===== src/rtl/sc_et_counter.sv =====
// sc_et_counter
// Counts ones on N parallel stochastic bitstreams over a window of 2^p valid
// bits (p = min(prec, TW)), then rescales each count to TW-bit precision
// (res[j] = ones[j] << (TW - p)). A run ends at window end or on sng_done
// (taken with the coinciding valid bit). Results are returned through a
// valid/ready handshake. sng_clr/sng_en drive the stochastic number generator.
//
// Optional feature (macro SC_ET_THRESH_EN): threshold early termination on
// channel 0. It adds the input thresh (sampled on start) and the registered
// output decision.
//
// Ports:
//   clk, rst          clock (rising edge), asynchronous active-high reset
//   start, prec       begin run (IDLE only), log2 window length (clamped to TW)
//   sng_clr, sng_en   SNG restart pulse, SNG advance enable (high in RUN)
//   x, x_valid        stream bits (one per channel), bit-valid qualifier
//   sng_done          SNG overflow; the coinciding valid bit is the last one
//   busy              high in RUN and DONE
//   res, len          scaled ones counts (channel j at [j*(TW+1) +: TW+1]),
//                     number of valid bits consumed
//   res_valid/ready   result handshake
//   thresh, decision  (SC_ET_THRESH_EN only) threshold, early decision
module sc_et_counter #(
    parameter int TW = 8,
    parameter int N  = 2,
    parameter int PW = 4
) (
    input  logic                  clk,
    input  logic                  rst,
    input  logic                  start,
    input  logic [PW-1:0]         prec,
    output logic                  sng_clr,
    output logic                  sng_en,
    input  logic [N-1:0]          x,
    input  logic                  x_valid,
    input  logic                  sng_done,
    output logic                  busy,
    output logic [N*(TW+1)-1:0]   res,
    output logic [TW:0]           len,
    output logic                  res_valid,
    input  logic                  res_ready
`ifdef SC_ET_THRESH_EN
    ,
    input  logic [TW:0]           thresh,
    output logic                  decision
`endif
);

    typedef enum logic [1:0] {IDLE, RUN, DONE} state_t;

    state_t        state;
    logic [PW-1:0] p;
    logic [TW:0]   ones [N];
    logic [TW:0]   cyc;

    logic [TW:0]   ones_n [N];
    logic [TW:0]   cyc_n;
    logic [TW:0]   win;
    logic [PW-1:0] sh;
    logic [PW-1:0] p_start;
    logic          at_end;
    logic          et_fire;
    logic          et_ge;

`ifdef SC_ET_THRESH_EN
    logic [TW:0]   thresh_q;
    logic [TW+1:0] best_case;
`endif

    always_comb begin
        p_start = (prec > PW'(TW)) ? PW'(TW) : prec;
        win     = (TW+1)'(1) << p;
        sh      = PW'(TW) - p;
        cyc_n   = cyc + (TW+1)'(1);
        for (int unsigned j = 0; j < N; j++) begin
            ones_n[j] = ones[j] + (TW+1)'(x[j]);
        end
        at_end  = (cyc_n == win);
        et_fire = 1'b0;
        et_ge   = 1'b0;
`ifdef SC_ET_THRESH_EN
        // Best case for channel 0: every remaining bit of the window is a one.
        best_case = {1'b0, ones_n[0]} + {1'b0, win - cyc_n};
        et_ge     = (ones_n[0] >= thresh_q);
        et_fire   = et_ge || (best_case < {1'b0, thresh_q});
`endif
    end

    always_ff @(posedge clk or posedge rst) begin
        if (rst) begin
            state     <= IDLE;
            p         <= '0;
            cyc       <= '0;
            for (int unsigned j = 0; j < N; j++) ones[j] <= '0;
            sng_clr   <= 1'b0;
            sng_en    <= 1'b0;
            busy      <= 1'b0;
            res       <= '0;
            len       <= '0;
            res_valid <= 1'b0;
`ifdef SC_ET_THRESH_EN
            thresh_q  <= '0;
            decision  <= 1'b0;
`endif
        end else begin
            case (state)
                IDLE: begin
                    sng_clr <= 1'b0;
                    if (start) begin
                        state   <= RUN;
                        p       <= p_start;
                        cyc     <= '0;
                        for (int unsigned j = 0; j < N; j++) ones[j] <= '0;
                        sng_clr <= 1'b1;
                        sng_en  <= 1'b1;
                        busy    <= 1'b1;
`ifdef SC_ET_THRESH_EN
                        thresh_q <= thresh;
`endif
                    end
                end
                RUN: begin
                    sng_clr <= 1'b0;
                    if (x_valid) begin
                        cyc <= cyc_n;
                        for (int unsigned j = 0; j < N; j++) ones[j] <= ones_n[j];
                        if (at_end || sng_done || et_fire) begin
                            state     <= DONE;
                            sng_en    <= 1'b0;
                            res_valid <= 1'b1;
                            len       <= cyc_n;
                            for (int unsigned j = 0; j < N; j++) begin
                                res[j*(TW+1) +: TW+1] <= ones_n[j] << sh;
                            end
`ifdef SC_ET_THRESH_EN
                            decision <= et_ge;
`endif
                        end
                    end
                end
                DONE: begin
                    if (res_ready) begin
                        state     <= IDLE;
                        res_valid <= 1'b0;
                        busy      <= 1'b0;
                    end
                end
                default: state <= IDLE;
            endcase
        end
    end

    // The unused-signal case for et_ge/et_fire when the feature is off.
    logic unused_ok;
    assign unused_ok = et_ge & et_fire;

endmodule


===== config.mk =====
export PLATFORM = ihp-sg13g2
export DESIGN_NAME = sc_et_counter
export DESIGN_NICKNAME = d
export VERILOG_FILES = /design/src/rtl/sc_et_counter.sv
export SDC_FILE = /design/constraint.sdc
export NUM_CORES = 1
export LEC_CHECK = 0
export BUFFER_PORTS_ARGS = -buffer_cell sg13g2_buf_4
export CAP_MARGIN = 15
export CORE_AREA = 18 18 157 160
export CTS_CLUSTER_SIZE = 6
export DETAILED_ROUTE_END_ITERATION = 7
export DIE_AREA = 0 0 175 178
export PLACE_DENSITY = 0.7
export SYNTH_ARGS = -nofsm -noshare
export SYNTH_HDL_FRONTEND = slang
export SYNTH_SLANG_ARGS = --single-unit

===== constraint.sdc =====
create_clock -name clk -period 3 [get_ports clk]
set_clock_uncertainty 0.05 [all_clocks]
set_input_delay 0.3 -clock clk [delete_from_list [all_inputs] [get_ports clk]]
set_output_delay 0.3 -clock clk [all_outputs]
set_load 0.05 [all_outputs]

===== ihp-sg13g2_excerpts/config.mk =====
# Excerpt of ihp-sg13g2/config.mk
# A value set with ?= is a default, which the design's own settings replace.
export DONT_USE_CELLS += \
sg13g2_lgcp_1 \
sg13g2_sighold \
sg13g2_slgcp_1 \
sg13g2_dfrbp_2
export IO_PLACER_V ?= Metal2
export IO_PLACER_H ?= Metal3
export CORE_MARGIN ?= 17.5
export PLACE_DENSITY ?= 0.65
export MIN_ROUTING_LAYER    ?= Metal2
export MAX_ROUTING_LAYER    ?= Metal5

===== ihp-sg13g2_excerpts/tech.lef =====
# Excerpt of ihp-sg13g2/lef/sg13g2_tech.lef
LAYER Metal1
  TYPE ROUTING ;
  DIRECTION HORIZONTAL ;
  PITCH 0.42 ;
  WIDTH 0.16 ;
END Metal1
LAYER Metal2
  TYPE ROUTING ;
  DIRECTION VERTICAL ;
  PITCH 0.48 ;
  WIDTH 0.20 ;
END Metal2
LAYER Metal3
  TYPE ROUTING ;
  DIRECTION HORIZONTAL ;
  PITCH 0.42 ;
  WIDTH 0.20 ;
END Metal3
LAYER Metal4
  TYPE ROUTING ;
  DIRECTION VERTICAL ;
  PITCH 0.48 ;
  WIDTH 0.20 ;
END Metal4
LAYER Metal5
  TYPE ROUTING ;
  DIRECTION HORIZONTAL ;
  PITCH 0.42 ;
  WIDTH 0.20 ;
END Metal5
# Excerpt of ihp-sg13g2/lef/sg13g2_stdcell.lef
SITE CoreSite
  CLASS CORE ;
  SIZE 0.48 BY 3.78 ;
END CoreSite

===== ihp-sg13g2_excerpts/setRC.tcl =====
# Excerpt of ihp-sg13g2/setRC.tcl
# kohm/um and pF/um, for estimates until the routed wires are extracted.
set_layer_rc -layer Metal2 -resistance 2.53519E-03 -capacitance 1.69121E-04
set_layer_rc -layer Metal3 -resistance 1.54329E-03 -capacitance 1.82832E-04
set_layer_rc -layer Metal4 -resistance 6.31424E-04 -capacitance 1.66454E-04
set_layer_rc -layer Metal5 -resistance 6.84051E-04 -capacitance 8.57431E-05
set_wire_rc -signal -resistance 2.07259E-03 -capacitance 1.73072E-04
set_wire_rc -clock -resistance 2.48603E-03 -capacitance 1.44812E-04

===== ihp-sg13g2_excerpts/cells.lib =====
/* An excerpt, not the whole library; the values are those that the flow read. Cells: for some kinds
   of gate, the type with the most total area after synthesis of the first run. Some cells of the
   worst setup path after layout of the first run are included. Delay tables are given for some arcs
   of that path, cut to the rows and columns near its slews and loads. Where several tables fit an
   arc's edges, the slowest sets its delay; tables that set no delay on this path are left out. The
   other tables are samples, cut to their first index points. Everything else is left out. */
/* ihp-sg13g2/lib/sg13g2_stdcell_typ_1p20V_25C.lib */
library (sg13g2_stdcell_typ_1p20V_25C) {
  delay_model : table_lookup;
  capacitive_load_unit (1,pf);
  leakage_power_unit : "1pW";
  time_unit : "1ns";
  voltage_unit : "1V";
  input_threshold_pct_fall : 50;
  input_threshold_pct_rise : 50;
  nom_temperature : 25;
  nom_voltage : 1.2;
  output_threshold_pct_fall : 50;
  output_threshold_pct_rise : 50;
  slew_lower_threshold_pct_fall : 20;
  slew_lower_threshold_pct_rise : 20;
  slew_upper_threshold_pct_fall : 80;
  slew_upper_threshold_pct_rise : 80;
  operating_conditions (sg13g2_stdcell_typ_1p20V_25C) {
    process : 1;
    temperature : 25;
    voltage : 1.2;
  }
  lu_table_template (TIMING_DELAY_7x7ds1) {
    variable_1 : input_net_transition;
    variable_2 : total_output_net_capacitance;
  }
  power_lut_template (passive_POWER_7x1ds1) {
    variable_1 : input_transition_time;
  }
  cell (sg13g2_and4_1) {
    area : 14.5152;
    pin (X) {
      direction : "output";
      function : "(A*B*C*D)";
      max_capacitance : 0.3;
      timing () {
        related_pin : "B";
        timing_sense : positive_unate;
        timing_type : combinational;
        cell_fall (TIMING_DELAY_7x7ds1) {
          index_1 ("0.0186, 0.0966");
          index_2 ("0.001, 0.0234");
          values ( \
            "0.069027, 0.126704", \
            "0.106531, 0.165229" \
          );
        }
      }
    }
    pin (A) {
      direction : "input";
      capacitance : 0.00236977;
    }
    pin (B) {
      direction : "input";
      capacitance : 0.00249579;
    }
    pin (C) {
      direction : "input";
      capacitance : 0.00249119;
    }
    pin (D) {
      direction : "input";
      capacitance : 0.00249915;
    }
  }
  cell (sg13g2_buf_1) {
    area : 7.2576;
    pin (X) {
      direction : "output";
      function : "A";
      max_capacitance : 0.3;
      timing () {
        related_pin : "A";
        timing_sense : positive_unate;
        timing_type : combinational;
        cell_rise (TIMING_DELAY_7x7ds1) {
          index_1 ("0.174, 0.3294, 0.6408");
          index_2 ("0.0234, 0.039, 0.0648, 0.108");
          values ( \
            "0.170779, 0.214343, 0.286279, 0.406452", \
            "0.202704, 0.246186, 0.317797, 0.437829", \
            "0.249008, 0.292117, 0.363637, 0.483223" \
          );
        }
      }
    }
    pin (A) {
      direction : "input";
      capacitance : 0.00226339;
    }
  }
  cell (sg13g2_dfrbpq_1) {
    area : 48.9888;
    cell_leakage_power : 510.516;
    pin (Q) {
      direction : "output";
      function : "IQ";
      max_capacitance : 0.3;
      timing () {
        related_pin : "CLK";
        timing_sense : non_unate;
        timing_type : rising_edge;
        cell_rise (TIMING_DELAY_7x7ds1) {
          index_1 ("0.0186, 0.0966");
          index_2 ("0.0234, 0.039, 0.0648");
          values ( \
            "0.221556, 0.264872, 0.336742", \
            "0.259702, 0.303134, 0.374646" \
          );
        }
      }
    }
    pin (CLK) {
      direction : "input";
      capacitance : 0.00276968;
      internal_power () {
        rise_power (passive_POWER_7x1ds1) {
          index_1 ("0.0186, 0.0966");
          values ( \
            "0.0110468, 0.0106605" \
          );
        }
      }
    }
    pin (D) {
      direction : "input";
      capacitance : 0.00141962;
    }
    pin (RESET_B) {
      direction : "input";
      capacitance : 0.00508666;
    }
    ff (IQ,IQN) {
      clear : "RESET_B'";
      clocked_on : "CLK";
      next_state : "D";
    }
  }
  cell (sg13g2_mux2_1) {
    area : 18.144;
    cell_leakage_power : 246.339;
    pin (X) {
      direction : "output";
      function : "(!S*A0)+(S*A1)";
      max_capacitance : 0.3;
      timing () {
        related_pin : "S";
        timing_sense : negative_unate;
        timing_type : combinational;
        when : "(A0 * !A1)";
        cell_fall (TIMING_DELAY_7x7ds1) {
          index_1 ("0.0966, 0.174, 0.3294");
          index_2 ("0.001, 0.0234, 0.039");
          values ( \
            "0.171992, 0.237997, 0.274246", \
            "0.193266, 0.259153, 0.295551", \
            "0.223782, 0.289763, 0.326061" \
          );
        }
      }
    }
    pin (A0) {
      direction : "input";
      capacitance : 0.00278055;
    }
    pin (A1) {
      direction : "input";
      capacitance : 0.00288461;
    }
    pin (S) {
      direction : "input";
      capacitance : 0.00505031;
    }
  }
  cell (sg13g2_nand4_1) {
    area : 10.8864;
    pin (Y) {
      direction : "output";
      function : "!(A*B*C*D)";
      max_capacitance : 0.3;
      timing () {
        related_pin : "D";
        timing_sense : negative_unate;
        timing_type : combinational;
        cell_fall (TIMING_DELAY_7x7ds1) {
          index_1 ("0.0966, 0.174");
          index_2 ("0.001, 0.0234");
          values ( \
            "0.108794, 0.289985", \
            "0.1265, 0.313436" \
          );
        }
      }
    }
    pin (A) {
      direction : "input";
      capacitance : 0.00287103;
    }
    pin (B) {
      direction : "input";
      capacitance : 0.00301034;
    }
    pin (C) {
      direction : "input";
      capacitance : 0.00302907;
    }
    pin (D) {
      direction : "input";
      capacitance : 0.00299934;
    }
  }
  cell (sg13g2_nor2_1) {
    area : 7.2576;
    cell_leakage_power : 82.9235;
    pin (Y) {
      direction : "output";
      function : "!(A+B)";
      max_capacitance : 0.3;
    }
    pin (A) {
      direction : "input";
      capacitance : 0.00304068;
    }
    pin (B) {
      direction : "input";
      capacitance : 0.00291906;
    }
  }
  cell (sg13g2_o21ai_1) {
    area : 9.072;
    cell_leakage_power : 126.64;
    pin (Y) {
      direction : "output";
      function : "!((A1+A2)*B1)";
      max_capacitance : 0.3;
    }
    pin (A1) {
      direction : "input";
      capacitance : 0.00337155;
    }
    pin (A2) {
      direction : "input";
      capacitance : 0.0033406;
    }
    pin (B1) {
      direction : "input";
      capacitance : 0.00320963;
    }
  }
}

-- Word level (Yosys, flattened, before mapping)
Cells that the tools add are included.
- $add $sub $neg: 4
- magnitude comparators: 1
- equality and inequality tests: 7
- shifts and indexed selects: 3
- mux-type cells: 23
- reduce and logical (&&, ||, !) cells: 12
- operators with widths (operator ; count):
    $mux 18 ; 2
    $pmux 18 s2 ; 1
    $add 9x1->9 ; 2
    $mux 9 ; 2
    $pmux 9 s2 ; 1
    $shl 9x4->9 ; 2
    $reduce_and 4->1 ; 3
    $add 9x1->9 const B ; 1
    $eq 9x9->1 ; 1
    $reduce_and 3->1 ; 3
    $shl 1x4->9 const A ; 1
    $mux 2 ; 4
    $ne 2x2->1 const B ; 4
    $pmux 1 s2 ; 4
    $mux 1 ; 7
    $pmux 2 s3 ; 1
    $reduce_bool 2->1 ; 3
    $gt 4x4->1 const B ; 1
    $mux 4 ; 1
    $sub 4x4->4 const A ; 1
    $eq 2x1->1 const B ; 1
    $eq 2x2->1 const B ; 1
    $logic_not 2->1 ; 1
    $reduce_and 2->1 ; 1
    $logic_or 1x1->1 ; 1
- register bits after elaboration: 64
- input bits: 12
- output and inout port bits: 31
- word-level logic and storage cells: 61

-- Longest topological paths before layout
Gate-level depths: netlist of the first run.
- depth after elaboration: 6
- depth in mapped cells: 11
- gate-level depth less buffers: 7

-- Worst setup path before layout of the first run
OpenSTA, ideal clock, no wires.
- path type: input to register
- start point: input x[1]
- end point: register res[17]
- library setup time: 121 ps
- data arrival time: 1529 ps
- data required time: 2829 ps
- setup slack: 1300 ps
- stages: 11
- path buffers: 4
- cells stage by stage: buf_1 > and4_1 > buf_2 > and4_1 > buf_1 > and2_1 > buf_1 > a221oi_1 > o21ai_1 > a21o_1 > mux2_1
- word-level cells in the longest chain between the ends: 2
- ends and longest elaborated chain (item ; line ; source):
    start: declaration ; 34 ; input logic [N-1:0] x,
    $add 9x1->9 ; 76 ; ones_n[j] = ones[j] + (TW+1)'(x[j]);
    $shl 9x4->9 ; 133 ; res[j*(TW+1) +: TW+1] <= ones_n[j] << sh;
    end signal: indexed assignment ; 133 ;
    end: declaration ; 38 ; output logic [N*(TW+1)-1:0] res,
Every way passes these cells.
A chain may end at the register's enable or synchronous reset.

-- Worst setup path in the final report of the first run
- start point: register cyc[3]
- end point: register res[16]
- word-level cells in the longest chain between the ends: 4
- ends and longest elaborated chain (item ; line ; source):
    start: declaration ; 54 ; logic [TW:0] cyc;
    start signal: assignment ; 125 ; cyc <= cyc_n;
    $add 9x1->9 ; 74 ; cyc_n = cyc + (TW+1)'(1);
    $eq 9x9->1 ; 78 ; at_end = (cyc_n == win);
    $logic_or 1x1->1 ; 127 ; if (at_end || sng_done || et_fire) begin
    $reduce_and 3->1 (no source line) ; - ;
Every way passes these cells.

-- Cells and area after synthesis of the first run, for the excerpt's cell types
- cells by type (library cell ; count ; area of all instances (um2)):
    dfrbpq_1 ; 64 ; 3135.3
    o21ai_1 ; 81 ; 734.8
    mux2_1 ; 35 ; 635.0
    nor2_1 ; 61 ; 442.7
    buf_1 ; 56 ; 406.4
    nand4_1 ; 7 ; 76.2
    and4_1 ; 5 ; 72.6
    other types (24) ; 287 ; 3038.6
    all cells ; 596 ; 8541.7

-- Cell delays on the worst setup path of the routed design of the first run
Extracted parasitics: loads include the wires, and delays are computed at the effective capacitance, not at the whole load.
- path type: register to register
- launch clock arrival: 0.2898 ns
- arc by arc (library cell ; timing arc ; edges ; wire delay to the input (ns) ; input transition (ns) ; output load (pF) ; arc delay (ns) ; output arrival (ns)):
    dfrbpq_1 ; CLK to Q ; rise to rise ; 0.0000 ; 0.0264 ; 0.0349 ; 0.2570 ; 0.5468
    nand4_1 ; D to Y ; rise to fall ; 0.0003 ; 0.1466 ; 0.0230 ; 0.3021 ; 0.8492
    nor4_2 ; C to Y ; fall to rise ; 0.0003 ; 0.2798 ; 0.0216 ; 0.2829 ; 1.1324
    xor2_1 ; B to X ; rise to rise ; 0.0002 ; 0.2514 ; 0.0097 ; 0.1938 ; 1.3264
    xnor2_1 ; B to Y ; rise to fall ; 0.0000 ; 0.1203 ; 0.0036 ; 0.0855 ; 1.4119
    and4_1 ; B to X ; fall to fall ; 0.0000 ; 0.0520 ; 0.0080 ; 0.1032 ; 1.5152
    o21ai_1 ; A2 to Y ; fall to rise ; 0.0000 ; 0.0379 ; 0.0293 ; 0.2654 ; 1.7807
    buf_1 ; A to X ; rise to rise ; 0.0004 ; 0.3113 ; 0.0494 ; 0.2706 ; 2.0517
    buf_1 ; A to X ; rise to rise ; 0.0015 ; 0.2068 ; 0.0495 ; 0.2498 ; 2.3031
    mux2_1 ; S to X ; rise to fall ; 0.0005 ; 0.2068 ; 0.0041 ; 0.2088 ; 2.5124
- data arrival time: 2.5124 ns
- data required time: 3.1226 ns
- setup slack: 0.6101 ns

==> results of run 1 <==
[path summary, 6_finish.rpt]
check,start,to,slack [ps],cells past startpoint
max in group asynchronous,rst,ones[3]$_DFFE_PP0P_,1840,5
min reg2reg,cyc[8]$_DFFE_PP0P_,cyc[8]$_DFFE_PP0P_,260,1
max,cyc[3]$_DFFE_PP0P_,res[16]$_DFFE_PP0P_,610,9
min,prec[1],p[1]$_DFFE_PP0P_,130,3
max reg2reg,cyc[3]$_DFFE_PP0P_,res[16]$_DFFE_PP0P_,610,9
min in group asynchronous,rst,res_valid$_DFFE_PP0P_,280,2
[flip-flops by register name, summed over array words and instances, names as in the netlist]
| signal | cells |
|---|---|
| ones | 18 |
| res | 18 |
| cyc | 9 |
| len | 9 |
| p | 4 |
| state | 2 |
| busy | 1 |
| res_valid | 1 |
| sng_clr | 1 |
| sng_en | 1 |
[worst max-delay path, stage by stage (launching register included)]
cell and delay [ps]:
sg13g2_dfrbpq_1 260, sg13g2_nand4_1 300, sg13g2_nor4_2 280, sg13g2_xor2_1 190, sg13g2_xnor2_1 90, sg13g2_and4_1 100
sg13g2_o21ai_1 270, sg13g2_buf_1 270, sg13g2_buf_1 250, sg13g2_mux2_1 210
[Yosys cell counts, drive strengths merged]
master  instances  area [um^2]
o21ai          81          735
buf            66          670
dfrbpq         64         3140
nor2           61          443
nand2          45          327
a21oi          43          390
mux2           35          635
inv            18         98.0
a21o           17          216
a221oi         17          247
nor3           15          143
a22oi          14          152
and2           14          127
nor2b          14          127
nand2b         13          118
xnor2          13          189
xor2           11          160
or2            10         90.7
nand3           9         81.6
nand3b          9          114
and3            7         88.9
nand4           7         76.2
and4            5         72.6
or3             5         63.5
nor4            3         43.5
[power groups by stage]
stage	combinational, mW	clock [mW]	sequential, mW
final	1.67	1.12	1.53
after global routing	1.83	1.17	1.55
after CTS	1.66	1.13	1.53
after detailed placement	1.65	0	1.54
after global placement	1.61	0	1.54
after floorplan	1.08	0	1.69
[per-layer routing]
| layer | up-vias | wire, um | part of all wire | GRT usage |
|---|---|---|---|---|
| Metal3 | 200 | 7430 | 0.41 | 0.115 |
| Metal4 | 5 | 1080 | 0.060 | 0.00312 |
| Metal2 | 2060 | 9440 | 0.53 | 0.214 |
| Metal5 | - | 31 | 0.0017 | 0 |
| Metal1 | 2238 | - | - | - |
[logic make-up after synthesis]
logic type / count (synthesis) / synth area share
muxes: 35 / 0.0743
xor gates and xnor gates: 24 / 0.0408
and+or+nand+nor: 217 / 0.224
DFF: 64 / 0.367
AOI/OAI and AO/OA: 172 / 0.204
buffers and inverters: 84 / 0.0899
[stage by stage]
stage	worst slack, ps	cells	util
finish	610	656	0.501
floorplan	1300	596	-
CTS	607	656	0.501
detailed placement	625	639	0.462
global route	429	656	0.501
global placement	758	639	0.462
[area by class of cell]
type / count / area [um^2] / share of cell area
timing repair buffer: 109 / 1100 / 0.113
clock buffer: 17 / 749 / 0.0771
multi-input combinational: 448 / 4640 / 0.477
inverter: 18 / 98.0 / 0.0101
sequential: 64 / 3140 / 0.323
==> out/qor.csv, run 1 <==
metric,value,unit
status,"complete, but fails checks",
violated checks,fanout limit,
maximum buffer depth of the clock tree,2,
worst IR drop on VDD,9.88,mV
number of gates resized after cts,0,
count of different cell masters after synthesis,31,
max-cap check violation count,0,
hold slack,129,ps
Die Outline Area,31200,um^2
switching share of power,0.337,
Top-Level Pins,43,
number of standard cells after synthesis,596,
number of failing hold endpoints at the final stage,0,
number of max-fanout violations in the final report,1,
pin count of the biggest net entering global routing,17,
largest driver fanout on the critical path,8,
nature of the critical path endpoint,flip-flop,
total number of placement rows,37,
via count of the first global-routing pass,4378,
post-CTS setup buffer count,0,
synthesized cell area,8540,um^2
arrival time at the worst endpoint,2510,ps
net switching power of the design,1.45,mW
Worst Hold Class,input port to flip-flop,
total wire length after detailed routing,18000,um
unrepaired setup endpoints after global routing,no,
fraction of final layout cells sized beyond drive strength 1,0.0930,
Max Freq,418,MHz
required time of the critical path,3120,ps
count of final max-slew check failures,0,
most frequent standard cell in the layout excluding fill and tap cells,sg13g2_o21ai_1,
HPWL after DPL,13900,um
relative area change from synthesis to final layout,13.8,%
slew at the pin closest to its max-slew limit,429,ps
Comb pwr share,0.387,
final total negative setup slack,0,ps
Setup Crit Path Kind,flip-flop to flip-flop,
number of buffers created by CTS,17,
static leakage,667,nW
worst slew margin relative to its limit,0.829,
Avg Synthesized Cell Area,14.3,um^2
Max H-tree Level,4,
"Net count, final",670,
Post-CTS Hold Buffers,0,
clock tree from TritonCTS,done,
final setup vio count,0,
share of the yosys chip area belonging to registers,0.367,
period utilization,0.797,
number of remaining DRC errors,0,
Die Width,175,um
Tapcells,0,
total track usage,0.0796,
"Reg clk slew, reported paths",30,ps
Antenna Diode Count,0,
portion of total power attributed to the clock network,0.259,
number of filler cells placed in the layout,1100,
Cell Pwr Density,444,nW/um^2
instance area after placement,8970,um^2
Vias per Instance,6.86,
summed area of non-filler cells in the final layout,9720,um^2
yosys synthesis warning count,1,
overall via count from detail_route,4503,
Initial Utilization,0.440,
violation count after the first detailed-route iteration,365,
vertical die dimension,178,um
DRT antenna net count,0,
clk root buf,sg13g2_buf_8,
sum of overflow across all layers after global routing,0,
global-route wire length before repair,28700,um
Pre-antenna DRT Iters,4,
highest-count cells in the layout ignoring fill and taps,"81 x sg13g2_o21ai_1, 67 x sg13g2_buf_1, 64 x sg13g2_dfrbpq_1, 61 x sg13g2_nor2_1, 45 x sg13g2_nand2_1",
average wire length per cell after detail routing,27.4,um
count of input and output buffers,42,
minimum clock period after layout,2390,ps
number of flip-flops and latches in the synthesized netlist,64,
worst-skew pair later-pin latency,300,ps
number of antenna violations at the first check in global routing,0,
P_int,2.86,mW
sequential group share of total power,0.354,
Worst Setup Start Kind,flip-flop,
total clock sinks,64,
net count of the mapped netlist,608,
weighted congestion reported at the end of routability-driven placement,0.480,
post-route total power,4.32,mW
Core Region,19400,um^2
Power figures use the tool's default switching activity.
==> run 2: changes to the inputs <==
- PLACE_DENSITY: 0.7 -> 0.72
- clock period: 3 -> 2.1 ns (I/O delays scaled with it)
==> out/qor.csv, run 2 (synthesis gave the netlist of run 1 again) <==
metric,value,unit
Vias per Instance,6.93,
total clock sinks,64,
fraction of final layout cells sized beyond drive strength 1,0.104,
"Net count, final",678,
Metal4 routed WL,1140,um
max-cap check violation count,0,
Post-CTS Hold Buffers,0,
final setup vio count,0,
Die Width,175,um
clk root buf,sg13g2_buf_8,
count of input and output buffers,42,
Setup Crit Path Kind,flip-flop to flip-flop,
Max stage delay on crit path,250,ps
utilization after layout,0.505,
Worst Hold Class,input port to flip-flop,
arrival time at the worst endpoint,2030,ps
number of antenna violations at the first check in global routing,0,
DRT antenna net count,0,
final total negative setup slack,0,ps
static leakage,669,nW
weighted congestion reported at the end of routability-driven placement,0.472,
global-route wire length before repair,29000,um
Antenna Diode Count,0,
worst IR drop on VDD,18.6,mV
worst slack at placement,188,ps
relative area change from synthesis to final layout,14.6,%
violation count after the first detailed-route iteration,511,
registers with the most flip-flops,"ones x18, res x18",
worst slew margin relative to its limit,0.846,
Tapcells,0,
Top-Level Pins,43,
"Reg clk slew, reported paths",30,ps
unrepaired setup endpoints after global routing,no,
Worst path top cell family by delay,simple AND/OR/NAND/NOR gates,
Max H-tree Level,4,
global-route Metal2 utilization,0.219,
most frequent standard cell in the layout excluding fill and tap cells,sg13g2_o21ai_1,
largest driver fanout on the critical path,8,
vertical die dimension,178,um
required time of the critical path,2220,ps
clock tree from TritonCTS,done,
number of max-fanout violations in the final report,1,
CP max stage cell,sg13g2_and4_2,
minimum clock period after layout,1910,ps
Metal2 wire length,9400,um
highest-count cells in the layout ignoring fill and taps,"81 x sg13g2_o21ai_1, 68 x sg13g2_buf_1, 64 x sg13g2_dfrbpq_1, 61 x sg13g2_nor2_1, 45 x sg13g2_nand2_1",
ordered cell list for the critical path,"buf_1, and4_2, a21oi_1, o21ai_1, nand4_1, and4_1, o21ai_1, buf_2, buf_1, mux2_1",
Initial Utilization,0.440,
slew at the pin closest to its max-slew limit,385,ps
number of filler cells placed in the layout,1084,
violated checks,fanout limit,
via count of the first global-routing pass,4419,
pin count of the biggest net entering global routing,17,
Metal4 demand-to-capacity share in global routing,0.00312,
total track usage,0.0800,
worst-skew pair later-pin latency,300,ps
Cell Pwr Density,631,nW/um^2
average wire length per cell after detail routing,27.0,um
HPWL after DPL,13600,um
Core Region,19400,um^2
maximum buffer depth of the clock tree,2,
total wire length after detailed routing,17900,um
Metal3 Wirelength,7350,um
sum of overflow across all layers after global routing,0,
routing usage on Metal3,0.112,
status,"complete, but fails checks",
total buffers and inverters traversed by the critical path,3,
total number of placement rows,37,
overall via count from detail_route,4601,
gr busiest metal,Metal2,
Die Outline Area,31200,um^2
number of buffers created by CTS,17,
number of failing hold endpoints at the final stage,0,
Max Freq,524,MHz
period utilization,0.908,
setup ws final,192,ps
count of final max-slew check failures,0,
Pre-antenna DRT Iters,4,
number of remaining DRC errors,0,
nature of the critical path endpoint,flip-flop,
Worst Setup Start Kind,flip-flop,
## run 2: layout make-up
| type | count | area [um^2] | share of cell area |
|---|---|---|---|
| clock buffers | 17 | 749 | 0.0765 |
| inverters | 18 | 98.0 | 0.0100 |
| multi-input cells | 448 | 4640 | 0.474 |
| flip-flops and latches | 64 | 3140 | 0.320 |
| repair buffers | 117 | 1170 | 0.119 |
## run 2: final timing paths
| kind | start | endpoint | slack [ps] | cells after the start |
|---|---|---|---|---|
| max | cyc[0]$_DFFE_PP0P_ | res[3]$_DFFE_PP0P_ | 190 | 10 |
| min | res_ready | state[1]$_DFFE_PP0P_ | 30 | 2 |
| max reg2reg | cyc[0]$_DFFE_PP0P_ | res[3]$_DFFE_PP0P_ | 190 | 10 |
| min reg2reg | res_valid$_DFFE_PP0P_ | res_valid$_DFFE_PP0P_ | 250 | 2 |
| max in group asynchronous | rst | ones[8]$_DFFE_PP0P_ | 1300 | 4 |
| min in group asynchronous | rst | len[3]$_DFFE_PP0P_ | 190 | 2 |
## run 2: report_power, final
group / switching (mW) / total (mW) / internal [mW]
sequential: 0.168 / 2.21 / 2.04
clock: 0.448 / 1.59 / 1.14
combinational: 1.44 / 2.38 / 0.933
## run 2: metal layers
metal,vias up,part of all wire
Metal1,2252,-
Metal2,2126,0.53
Metal3,221,0.41
Metal4,2,0.064
Metal5,-,0.00022
## run 2: through the flow
| stage | hold slack, ps | cells | power [mW] | area, um^2 |
|---|---|---|---|---|
| floorplan | 234 | 596 | 3.96 | 8540 |
| global placement | 234 | 646 | 4.52 | 9030 |
| detailed placement | 241 | 646 | 4.56 | 9030 |
| CTS | 13.6 | 663 | 6.19 | 9780 |
| global route | 18.6 | 664 | 6.49 | 9790 |
| finish | 33.6 | 664 | 6.17 | 9790 |
## run 2: worst register-to-register path, stage delays in order, from the launching register on
cell	delay, ps
sg13g2_dfrbpq_1	230
sg13g2_buf_1	140
sg13g2_and4_2	250
sg13g2_a21oi_1	110
sg13g2_o21ai_1	120
sg13g2_nand4_1	130
sg13g2_and4_1	120
sg13g2_o21ai_1	80
sg13g2_buf_2	140
sg13g2_buf_1	190
sg13g2_mux2_1	200
## run 2: what timing repair did
item,4_1_cts,5_1_grt
resized for setup,0,1
endpoints found under the setup margin,0,5
setup buffers,0,1
==> run 3: changes to the inputs <==
- CORE_AREA: 18 18 157 160 -> 24 24 163 166
- DIE_AREA: 0 0 175 178 -> 0 0 187 190
==> out/qor.csv, run 3 (synthesis gave the netlist of run 1 again) <==
metric,value,unit
Metal2 wire length,9670,um
violation count after the first detailed-route iteration,346,
number of gates resized after cts,0,
Max Freq,512,MHz
DRT antenna net count,0,
registers with the most flip-flops,"ones x18, res x18",
number of remaining DRC errors,0,
global-route wire length before repair,29200,um
Core Region,18900,um^2
number of max-fanout violations in the final report,1,
most frequent standard cell in the layout excluding fill and tap cells,sg13g2_o21ai_1,
worst IR drop on VDD,9.88,mV
arrival time at the worst endpoint,2080,ps
overall via count from detail_route,4534,
Vias per Instance,6.78,
total clock sinks,64,
relative area change from synthesis to final layout,15.0,%
"Net count, final",683,
final total negative setup slack,0,ps
Post-CTS Hold Buffers,0,
Antenna Diode Count,0,
Metal4 routed WL,918,um
number of buffers created by CTS,17,
fraction of final layout cells sized beyond drive strength 1,0.102,
Tapcells,0,
Die Width,187,um
vertical die dimension,190,um
post-CTS setup buffer count,0,
required time of the critical path,2230,ps
minimum clock period after layout,1950,ps
instance area after placement,9080,um^2
summed area of non-filler cells in the final layout,9820,um^2
HPWL after DPL,14100,um
Pre-antenna DRT Iters,4,
Worst Setup Start Kind,flip-flop,
via count of the first global-routing pass,4434,
count of final max-slew check failures,0,
clock tree from TritonCTS,done,
total track usage,0.0707,
Cell Pwr Density,631,nW/um^2
clk root buf,sg13g2_buf_8,
unrepaired setup endpoints after global routing,no,
highest-count cells in the layout ignoring fill and taps,"81 x sg13g2_o21ai_1, 73 x sg13g2_buf_1, 64 x sg13g2_dfrbpq_1, 61 x sg13g2_nor2_1, 45 x sg13g2_nand2_1",
worst-skew pair later-pin latency,300,ps
total number of placement rows,36,
static leakage,633,nW
pin count of the biggest net entering global routing,17,
violated checks,fanout limit,
"Reg clk slew, reported paths",30,ps
weighted congestion reported at the end of routability-driven placement,0.489,
Top-Level Pins,43,
nature of the critical path endpoint,flip-flop,
worst slew margin relative to its limit,0.826,
period utilization,0.930,
Setup Crit Path Kind,flip-flop to flip-flop,
number of antenna violations at the first check in global routing,0,
Metal3 Wirelength,7750,um
Worst Hold Class,input port to flip-flop,
number of failing hold endpoints at the final stage,0,
sum of overflow across all layers after global routing,0,
total wire length after detailed routing,18300,um
largest driver fanout on the critical path,8,
average wire length per cell after detail routing,27.4,um
slew at the pin closest to its max-slew limit,437,ps
final setup vio count,0,
Max H-tree Level,4,
Initial Utilization,0.453,
status,"complete, but fails checks",
count of input and output buffers,42,
maximum buffer depth of the clock tree,2,
Die Outline Area,35500,um^2
max-cap check violation count,0,
## run 3: cell count changes in the layout (fill, tap and decap cells not counted), sizes merged
| cell | previous run | this run |
|---|---|---|
| buf | 134 | 139 |
## run 3: through the flow
step | power (mW) | util | setup slack, ps | hold WS (ps) | cells
final | 6.20 | 0.520 | 148 | 25.4 | 669
after global placement | 4.56 | 0.481 | 230 | 232 | 652
after floorplan | 3.96 | - | 416 | 234 | 596
after CTS | 6.22 | 0.520 | 122 | 0.499 | 669
after global routing | 6.52 | 0.520 | 13.1 | 17.8 | 669
after detailed placement | 4.62 | 0.481 | 151 | 238 | 652
## run 3: where the power goes
part	switching, mW	internal (mW)
Combinational	1.47	0.948
Sequential	0.160	2.04
Clock	0.448	1.14
Total	2.08	4.13
## run 3: final cells by class
cell class | instances | area, um^2
Fill cell | 1043 | 9050
Multi-Input combinational cell | 448 | 4640
Sequential cell | 64 | 3140
Timing Repair Buffer | 122 | 1200
Clock buffer | 17 | 749
Inverter | 18 | 98.0
## run 3: layer usage
| metal | part of all wire | global-route usage |
|---|---|---|
| Metal4 | 0.050 | 0.00410 |
| Metal5 | 0 | 0 |
| Metal2 | 0.53 | 0.182 |
| Metal3 | 0.42 | 0.105 |
## run 3: final timing paths
check / cells after the start / start / slack [ps] / to
setup / recovery: 9 / cyc[3]$_DFFE_PP0P_ / 150 / res[11]$_DFFE_PP0P_
hold / removal: 2 / res_ready / 30 / state[1]$_DFFE_PP0P_
setup reg to reg: 9 / cyc[3]$_DFFE_PP0P_ / 150 / res[11]$_DFFE_PP0P_
hold reg to reg: 1 / ones[3]$_DFFE_PP0P_ / 250 / ones[3]$_DFFE_PP0P_
max in group asynchronous: 4 / rst / 1190 / cyc[0]$_DFFE_PP0P_
min in group asynchronous: 2 / rst / 260 / res[17]$_DFFE_PP0P_
## run 3: worst max-delay path: stages, from the launching register on
cell	delay (ps)
sg13g2_dfrbpq_1	250
sg13g2_nand4_1	220
sg13g2_nor4_2	230
sg13g2_xor2_1	190
sg13g2_xnor2_1	80
sg13g2_and4_1	100
sg13g2_o21ai_1	170
sg13g2_buf_2	180
sg13g2_buf_2	170
sg13g2_mux2_1	190
